**config.mk**
```make
export PLATFORM = asap7
export DESIGN_NAME = aura_o_writeback
export DESIGN_NICKNAME = d
export VERILOG_FILES = /design/src/rtl/aura_o_writeback.sv
export SDC_FILE = /design/constraint.sdc
export NUM_CORES = 1
export LEC_CHECK = 0
export BUFFER_PORTS_ARGS = -buffer_cell BUFx2_ASAP7_75t_R
export CORE_MARGIN = 2
export CORE_UTILIZATION = 45
export CORNER = WC
export DETAILED_ROUTE_END_ITERATION = 10
export PLACE_DENSITY = 0.62
export SYNTH_ARGS = -nofsm -noshare
export SYNTH_HDL_FRONTEND = slang
export SYNTH_SLANG_ARGS = --single-unit
```
**constraint.sdc**
```tcl
# times in ps, capacitances in fF
create_clock -name clock -period 770 [get_ports clock]
set_input_delay 154 -clock clock [delete_from_list [all_inputs] [get_ports clock]]
set_output_delay 154 -clock clock [all_outputs]
set_load 2 [all_outputs]
```
**src/rtl/aura_o_writeback.sv**
```systemverilog
// aura_o_writeback: buffers finished output words and stores them to the O region.
// Optional feature: define AURA_WB_CHECKSUM_EN to build the running XOR checksum of accepted stores.
module aura_o_writeback #(
  parameter logic [31:0] BASE_ADDR  = 32'h0000_3000,  // O_BASE
  parameter int unsigned NUM_WORDS  = 512,
  parameter int unsigned FIFO_DEPTH = 8,
  localparam int unsigned MEM_BLOCK_W = 64,
  localparam int unsigned ADDR_W      = 32,
  localparam int unsigned TAG_W       = 4,
  localparam int unsigned CMD_W       = 2
) (
  input  logic                   clock,
  input  logic                   reset,
  input  logic                   in_valid,
  input  logic [MEM_BLOCK_W-1:0] in_data,
  output logic                   in_ready,
  input  logic                   mem_grant,
  input  logic [TAG_W-1:0]       mem2proc_transaction_tag,
  output logic [CMD_W-1:0]       proc2mem_command,
  output logic [ADDR_W-1:0]      proc2mem_addr,
  output logic [MEM_BLOCK_W-1:0] proc2mem_data,
  output logic                   done,
  output logic [MEM_BLOCK_W-1:0] checksum
);

  localparam logic [CMD_W-1:0] MEM_NONE  = 2'd0;
  localparam logic [CMD_W-1:0] MEM_STORE = 2'd2;

  localparam int unsigned CNT_W = $clog2(NUM_WORDS + 1);
  localparam int unsigned PTR_W = $clog2(FIFO_DEPTH);
  localparam int unsigned OCC_W = PTR_W + 1;

  typedef enum logic {
    S_RUN = 1'b0,
    S_FIN = 1'b1
  } state_t;

  state_t state_q, state_d;

  logic [MEM_BLOCK_W-1:0] fifo_q [FIFO_DEPTH];
  logic [PTR_W-1:0]       wr_ptr_q, rd_ptr_q;
  logic [OCC_W-1:0]       occ_q;
  logic [CNT_W-1:0]       in_cnt_q, wr_cnt_q;

  logic full, empty, push, pop;

  assign full  = (occ_q == OCC_W'(FIFO_DEPTH));
  assign empty = (occ_q == '0);

  // Store address and data come straight from registered state, so they hold while a store is retried.
  assign proc2mem_addr = BASE_ADDR + (ADDR_W'(wr_cnt_q) << 3);
  assign proc2mem_data = empty ? '0 : fifo_q[rd_ptr_q];

  // Next-state and handshake decode; FIN shuts off both the input side and the bus.
  always_comb begin
    state_d          = state_q;
    in_ready         = 1'b0;
    proc2mem_command = MEM_NONE;
    done             = 1'b0;
    push             = 1'b0;
    pop              = 1'b0;
    case (state_q)
      S_RUN: begin
        in_ready = !full && (in_cnt_q < CNT_W'(NUM_WORDS));
        if (mem_grant && !empty) begin
          proc2mem_command = MEM_STORE;
        end
        push = in_valid && in_ready;
        pop  = (proc2mem_command == MEM_STORE) && (mem2proc_transaction_tag != '0);
        if (pop && (wr_cnt_q == CNT_W'(NUM_WORDS - 1))) begin
          state_d = S_FIN;
        end
      end
      S_FIN: begin
        done = 1'b1;
      end
      default: begin
        state_d = S_RUN;
      end
    endcase
  end

  // State register.
  always_ff @(posedge clock) begin
    if (reset) begin
      state_q <= S_RUN;
    end else begin
      state_q <= state_d;
    end
  end

  // FIFO storage; contents are don't-care until written, so no reset needed.
  always_ff @(posedge clock) begin
    if (push) begin
      fifo_q[wr_ptr_q] <= in_data;
    end
  end

  // FIFO pointers and occupancy; push and pop together leave occupancy unchanged.
  always_ff @(posedge clock) begin
    if (reset) begin
      wr_ptr_q <= '0;
      rd_ptr_q <= '0;
      occ_q    <= '0;
    end else begin
      if (push) begin
        wr_ptr_q <= wr_ptr_q + PTR_W'(1);
      end
      if (pop) begin
        rd_ptr_q <= rd_ptr_q + PTR_W'(1);
      end
      case ({push, pop})
        2'b10:   occ_q <= occ_q + OCC_W'(1);
        2'b01:   occ_q <= occ_q - OCC_W'(1);
        default: occ_q <= occ_q;
      endcase
    end
  end

  // Word counters; pushes are gated by in_cnt and pops by occupancy, so both stop at NUM_WORDS.
  always_ff @(posedge clock) begin
    if (reset) begin
      in_cnt_q <= '0;
      wr_cnt_q <= '0;
    end else begin
      if (push && (in_cnt_q != CNT_W'(NUM_WORDS))) begin
        in_cnt_q <= in_cnt_q + CNT_W'(1);
      end
      if (pop && (wr_cnt_q != CNT_W'(NUM_WORDS))) begin
        wr_cnt_q <= wr_cnt_q + CNT_W'(1);
      end
    end
  end

`ifdef AURA_WB_CHECKSUM_EN
  logic [MEM_BLOCK_W-1:0] csum_q;

  // Signature of everything committed to memory since reset.
  always_ff @(posedge clock) begin
    if (reset) begin
      csum_q <= '0;
    end else if (pop) begin
      csum_q <= csum_q ^ proc2mem_data;
    end
  end

  assign checksum = csum_q;
`else
  assign checksum = '0;
`endif

endmodule

```
After elaboration in Yosys (flattened, before gate mapping)
Memories as Yosys holds them, arrays and structs flattened. A register that Yosys moved wholly into a read port is not among the register bits.
Index checks and enable logic that the tools add are counted.
- RAM bits: 512
- latch bits: 0
- logic and storage cells: 49
- bits in read-only memories: 0
- memories kept: 1
- register bits after elaboration: 31
- bits of input ports: 72
- output and inout bits: 164
- divide/modulo/power cells: 0
- add/sub/neg operators: 7
- order comparisons: 1
- multiplexer cells: 15
- bitwise gates (word level): 0
- reductions and logical operators: 12
- equality and inequality tests: 7
- $mul: 0
- shift operators: 0
- memory list (name ; depth ; bits a word ; read ports ; clocked after memory_dff ; write ports ; line ; RTL):
    fifo_q ; 8 ; 64 ; 1 ; 1 ; 1 ; 40 ; logic [MEM_BLOCK_W-1:0] fifo_q [FIFO_DEPTH];
- operators by type and width (cell ; number):
    64-bit two-way mux ; 1
    10-bit by 1-bit adder with 10-bit output, second input constant ; 2
    10-bit != test, second input constant ; 2
    14-bit by 13-bit adder with 15-bit output, first input constant ; 1
    10-bit by 9-bit equality test with 1-bit output, second input constant ; 1
    10-bit less-than comparator, second input constant ; 1
    1-bit two-way mux ; 8
    4-bit case mux with 2 select lines ; 1
    1-bit logical AND ; 7
    3-bit by 1-bit adder with 3-bit output, second input constant ; 2
    2-bit two-way mux ; 3
    3-bit two-way mux ; 2
    4-bit by 1-bit adder with 4-bit output, second input constant ; 1
    2-bit equality test, second input constant ; 2
    4-bit equality test, second input constant ; 1
    4-bit logical NOT ; 1
    4-bit nonzero test ; 1
    4-bit by 1-bit subtractor with 4-bit output, second input constant ; 1
    2-bit by 1-bit equality test with 1-bit output, second input constant ; 1
    1-bit logical NOT ; 2
    2-bit nonzero test ; 1

Longest topological paths before layout
Gate-level depths: netlist (run 1).
- word-level depth: 10
- mapped depth: 9

Least setup slack after synthesis (run 1)
OpenSTA, ideal clock, no wires.
- path kind: reg-to-output
- start point: reg with a tool-made name
- end point: out proc2mem_data[21]
- data required time: 616.0 ps
- cell stages (with the launch flop): 8
- path buffers: 3
- data arrival time: 359.8 ps
- setup slack: 256.2 ps
- cell sequence: DFFHQNx1 BUFx2 BUFx3 BUFx2 NAND2x1 OA211x2 OR3x1 AND3x1
- RTL lines (item ; line ; RTL):
    end, declared ; 21 ; output logic [MEM_BLOCK_W-1:0] proc2mem_data,

==> impl_metrics.tcl, run 1 <==
set metrics [dict create \
    drtIter0Drc 555 \
    rsz0062_at_grt "true" \
    cts_setup_buffers 0 \
    nets 3086 \
    dp_slack_ps 145.1 \
    required_ps 616 \
    core-area_um2 828.4 \
    max_clock_freq_ghz 1.305 \
    synth-seq-cells 546 \
    end_kind "primary output" \
    drv_cap 0 \
    die_width_um 33.00 \
    cp-start-kind "register" \
    post_route_cells_drive_above_1_share 0.2298 \
    nFillCells 4217 \
    r2r_slack_ps 211 \
    hold_viol_final 0 \
    cts_buffers 31 \
    cts_tree "done" \
    final_util 0.4698 \
    total_leakage_power_uw 4.540 \
    die_h_um 33.00 \
    grt_max_degree 76 \
    clkLatencyLatePin_ps 153 \
    clkTransAtPathRegs_ps 25 \
    wl_m3_um 3508 \
    ir_drop_mv 2.949 \
    path_cells "BUFx6f, BUFx10, OA211x2, OR3x1, AND3x1, BUFx2" \
    netlist_instances 2994 \
    postLayoutSetupSlackWorst_ps 3.691 \
    finalWeightedCongestion 0.5410 \
    vias 24270 \
    powerDensity_mw_per_mm2 6672 \
    fin_skew_ps 19.85 \
    syn_avg_cell_area_um2 0.1264 \
    r2r_end "fifo_q[5][62]$_DFFE_PP_" \
    crit_arrival_ps 612 \
    wl_m2_um 3313 \
    relSlewSlack 0.2676 \
    min_from "reset" \
    wirelength_um 7805 \
    clockRootBuffer "BUFx8" \
    grt_first_pass_wirelength_um 11920 \
    h-tree-depth 1 \
    ant_nets 0 \
    grt_overflow 0 \
    dp.final_hpwl_um 4781 \
    row_count 106 \
    ctsLongestPathBuffers 3 \
    rr_startpoint "occ_q[1]$_SDFFE_PP0P_" \
    worstMarginPinSlew_ps 234.4 \
    ios 236 \
    status "finished clean" \
    crit_slowest_cell "DFFHQNx3" \
    route.detailed.drc 0 \
    finalCritPeriodShare 0.9952 \
    ys_warn_count 1 \
    area_growth_pct 2.800 \
    ys_seq_area_frac 0.4206 \
    initial_core_util 0.4570 \
    diodes 0 \
    setup_viol 0 \
    cts_hold_buf 0 \
    path_class "register to primary output" \
    syn_area_um2 378.6 \
    slew_viol_final 0 \
    synth_cell_types 33 \
    hold_path_class "input pin to register" \
    via_per_inst 7.344 \
    m4_wirelength_um 693 \
    routedWlPerCell_um 2.362 \
    grt_pass1_vias 22160 \
    first_pass_iters 4 \
    reg2reg_depth 6 \
    setup-tns-final_ps 0 \
    groute.usage.overall 0.08317 \
    cp-endpoint "proc2mem_data[39]" \
    period_needed_ps 766.3 \
    slowest_delay_ps 110 \
    die_area_mm2 0.001089 \
    cts_num_sinks 546 \
    port_buffers 150 \
    cp_max_fo 70 \
]
layout by cell type, fill, tap and decap left out, types with 81 or more instances in the layout:
| cell type | count |
|---|---|
| INVx1 | 278 |
| AND3x1 | 81 |
| AO21x2 | 109 |
| DFFHQNx1 | 543 |
| NOR2x1 | 515 |
| OA211x2 | 262 |
| TIELOx1 | 85 |
| AO21x1 | 407 |
| BUFx2 | 171 |
| OR3x1 | 142 |
| NAND2x1 | 268 |
synthesized netlist by cell type, drive strengths merged:
cell type  number  area share
INV           280       0.032
OAI22           1     0.00039
OR4             5      0.0013
TIELO           1     0.00012
NAND2         268       0.062
AO21          516        0.12
OR2             3     0.00069
NAND3           1     0.00077
BUF           315       0.089
AND2           18      0.0042
AND3           82       0.019
AND5            1     0.00031
OA211         262       0.081
AO221           1     0.00039
NOR2          515        0.12
OAI21           5      0.0015
XOR2            6      0.0025
XNOR2           8      0.0034
DFFHQN        546        0.42
FA              1     0.00054
OR5             3     0.00092
AND4           11      0.0032
OR3           142       0.033
OA21            3     0.00081
flip-flops by register name, summed over array words and instances, names as in the netlist, named ones only:
| register | cells |
|---|---|
| state_q | 1 |
| wr_ptr_q | 3 |
| wr_cnt_q | 10 |
| fifo_q | 512 |
| rd_ptr_q | 3 |
| in_cnt_q | 10 |
| occ_q | 4 |
per-layer routing:
metal | track usage | up-vias | part of all wire
M1 | - | 9681 | -
M3 | 0.1595 | 1148 | 0.45
M5 | 0.01948 | 4 | 0.037
M7 | 0 | - | 0
M2 | 0.2065 | 13230 | 0.42
M6 | 0 | 0 | 0
M4 | 0.02047 | 202 | 0.089
what timing repair did:
item                       4_1_cts  5_1_grt
hold endpoints to repair         0        0
resized for setup                8       28
setup endpoints to repair       45       59
metrics by stage:
step / hold WS, ps / cell area (um2) / power (uW) / instances
2_1_floorplan: 79.26 / 382.2 / 1964 / 3078
3_3_place_gp: 87.34 / 374.6 / 2096 / 3246
3_5_place_dp: 87.28 / 374.6 / 2104 / 3246
4_1_cts: 11.46 / 388.4 / 2606 / 3304
5_1_grt: 11.70 / 389.2 / 2690 / 3304
6_report: 20.67 / 389.2 / 2596 / 3304
power by group:
part / leakage, uW / internal, uW / switching, uW / total (uW)
Sequential: 1.73 / 1000 / 144 / 1150
Combinational: 2.52 / 515 / 420 / 938
Clock: 0.287 / 279 / 232 / 511
worst min path at each step:
| stage | end | cells past startpoint |
|---|---|---|
| after floorplan | in_cnt_q[9]$_SDFFE_PP0P_ | 1 |
| after global placement | in_cnt_q[9]$_SDFFE_PP0P_ | 1 |
| after detailed placement | in_cnt_q[9]$_SDFFE_PP0P_ | 1 |
| after CTS | in_cnt_q[9]$_SDFFE_PP0P_ | 2 |
| after global routing | in_cnt_q[9]$_SDFFE_PP0P_ | 2 |
| final | in_cnt_q[9]$_SDFFE_PP0P_ | 2 |
critical path: cells and delay by family (launching register included):
| family | cells | cell delay, ps |
|---|---|---|
| buffers and inverters | 3 | 146 |
| AND/OR/NAND/NOR | 2 | 73 |
| AO/OA/AOI/OAI | 1 | 82 |
| flip-flops | 1 | 110 |
logic make-up after synthesis:
logic type | count (synthesis) | share of synthesized area
flip-flops | 546 | 0.4206
buffers and inverters | 595 | 0.1211
XOR/XNOR | 14 | 0.005931
other | 1 | 0.0001155
AND/OR/NAND/NOR | 1049 | 0.2445
adder cells (fa/ha/maj) | 1 | 0.0005392
AO/OA/AOI/OAI | 788 | 0.2073
cell type report:
| cell class | count | area (um2) | share of cell area |
|---|---|---|---|
| clock buffers | 49 | 12.82 | 0.03293 |
| clock inverters | 9 | 0.7873 | 0.002023 |
| inverters | 280 | 12.39 | 0.03185 |
| multi-input cells | 1852 | 173.5 | 0.4457 |
| flip-flops and latches | 546 | 159.3 | 0.4094 |
| well taps | 266 | 7.757 | 0.01993 |
| tie cells | 85 | 3.718 | 0.009554 |
| repair buffers | 217 | 18.92 | 0.04863 |
Note: power is estimated with default switching activity, not from simulation.
==> inputs of run 2 (changes only) <==
- CELL_PAD_IN_SITES_DETAIL_PLACEMENT: unset -> 1
- CELL_PAD_IN_SITES_GLOBAL_PLACEMENT: unset -> 2
- CORE_UTILIZATION: 45 -> 43
- PLACE_DENSITY: 0.62 -> 0.84
==> run 2 against run 1 <==
  * Worst setup slack gained 21 ps
  * Maximum frequency rose by 2.8%
  * Sequential share of layout area decreased by 0.069 points
  * Non-clock buffer count unchanged
  * Via count grew 1.8%
  * Count of clock-buffer cells in the layout up 3
  * Final area rose by 0.17%
  * Largest power group unchanged
==> impl_metrics.tcl, run 2 (same netlist as run 1, synthesis figures left out) <==
set metrics [dict create \
    ir_drop_mv 2.329 \
    dp.final_hpwl_um 5238 \
    setup_viol 0 \
    initial_core_util 0.4347 \
    fin_cells 3313 \
    drv_cap 0 \
    reg_top3 "fifo_q (512), in_cnt_q (10), wr_cnt_q (10)" \
    slowest_delay_ps 120 \
    end_kind "primary output" \
    fin_skew_ps 12.18 \
    vias 24700 \
    cts_buffers 34 \
    clkTransAtPathRegs_ps 23 \
    grt_pass1_vias 23960 \
    cts_num_sinks 546 \
    groute.usage.overall 0.08534 \
    die_width_um 33.67 \
    placed_cells 3250 \
    slew_viol_final 0 \
    finalCritPeriodShare 0.9681 \
    rr_startpoint "occ_q[1]$_SDFFE_PP0P_" \
    dp_slack_ps 150.6 \
    final_util 0.4476 \
    diodes 0 \
    relSlewSlack 0.2112 \
    worstMarginPinSlew_ps 252.4 \
    nets 3089 \
    grt_first_pass_wirelength_um 12830 \
    first_pass_iters 4 \
    ctsLongestPathBuffers 3 \
    grt_overflow 0 \
    final_cell_mix "DFFHQNx1, NOR2x1, AO21x1, INVx1, NAND2x1" \
    ant_nets 0 \
    route.detailed.drc 0 \
    clockRootBuffer "BUFx8" \
    regMostFlops "fifo_q" \
    crit_family "buffers and inverters" \
    path_cells "BUFx3, NAND2x1, OA211x2, OR3x1, AND3x1, BUFx2" \
    crit_arrival_ps 591 \
    cp-start-kind "register" \
    ios 236 \
    largest_reg_flops 512 \
    hold_viol_final 0 \
    period_needed_ps 745.5 \
    core-area_um2 870.9 \
    status "finished clean" \
    finalWeightedCongestion 0.5394 \
    total_leakage_power_uw 4.520 \
    routedWlPerCell_um 2.516 \
    r2r_slack_ps 206 \
    die_area_mm2 0.001134 \
    required_ps 616 \
    grt_max_degree 129 \
    post_route_cells_drive_above_1_share 0.2303 \
    max_clock_freq_ghz 1.341 \
    cts_tree "done" \
    rsz0062_at_grt "false" \
    crit_slowest_cell "DFFHQNx3" \
    setup-tns-final_ps 0 \
    drtIter0Drc 638 \
    cp_num_buf_inv 2 \
    path_class "register to primary output" \
    clkLatencyLatePin_ps 132 \
    area_growth_pct 2.973 \
    die_h_um 33.67 \
    cts_hold_buf 0 \
    layout_commonest_cell "DFFHQNx1" \
    h-tree-depth 2 \
    postLayoutSetupSlackWorst_ps 24.55 \
    row_count 109 \
    port_buffers 150 \
    via_per_inst 7.457 \
    cp_max_fo 45 \
    hold_path_class "input pin to register" \
    wirelength_um 8337 \
    powerDensity_mw_per_mm2 6757 \
    total_power_uw 2634 \
    min_from "reset" \
]
==> run 2: cell count changes in the layout (fill, tap and decap cells not counted), sizes merged <==
cell and delta:
INV -2, BUF +3, CKINVDC +1
==> run 2: repair_timing <==
item / in CTS / in global routing
gates resized for setup: 0 / 10
setup endpoints to repair: 0 / 59
setup buffers: 0 / 3
==> run 2: layout make-up <==
type | count | area, um2
well taps | 273 | 7.961
fillers | 5491 | 481.1
clock inverters | 8 | 0.9914
inverters | 280 | 12.33
repair buffers | 217 | 18.21
flip-flops and latches | 546 | 159.3
tie cells | 85 | 3.718
clock buffers | 52 | 13.84
multi-input cells | 1852 | 173.5
==> run 2: worst paths after layout <==
check,to,cells past startpoint
hold reg to reg,in_cnt_q[9]$_SDFFE_PP0P_,1
setup reg to reg,fifo_q[4][42]$_DFFE_PP_,6
setup / recovery,proc2mem_data[51],6
hold / removal,in_cnt_q[9]$_SDFFE_PP0P_,2
==> run 2: where the power goes <==
group	switching, uW	internal (uW)
logic	427	514
registers	147	1000
clock network	238	300
total	812	1820
==> run 2: per-stage QoR <==
stage	hold slack, ps	cell area [um2]
after floorplan	79.26	382.2
after global placement	84.44	374.4
after detailed placement	82.75	374.4
after CTS	34.20	389.3
after global routing	34.95	389.8
final	42.54	389.8
==> run 2: routing by layer <==
layer	GRT usage	vias up	part of all wire	routed length [um]
M7	0	-	0.00012	1
M6	0	2	0	0
M5	0.01857	2	0.032	263
M4	0.02169	219	0.075	629
M3	0.1725	991	0.47	3945
M2	0.2011	13800	0.42	3497
M1	-	9686	-	-
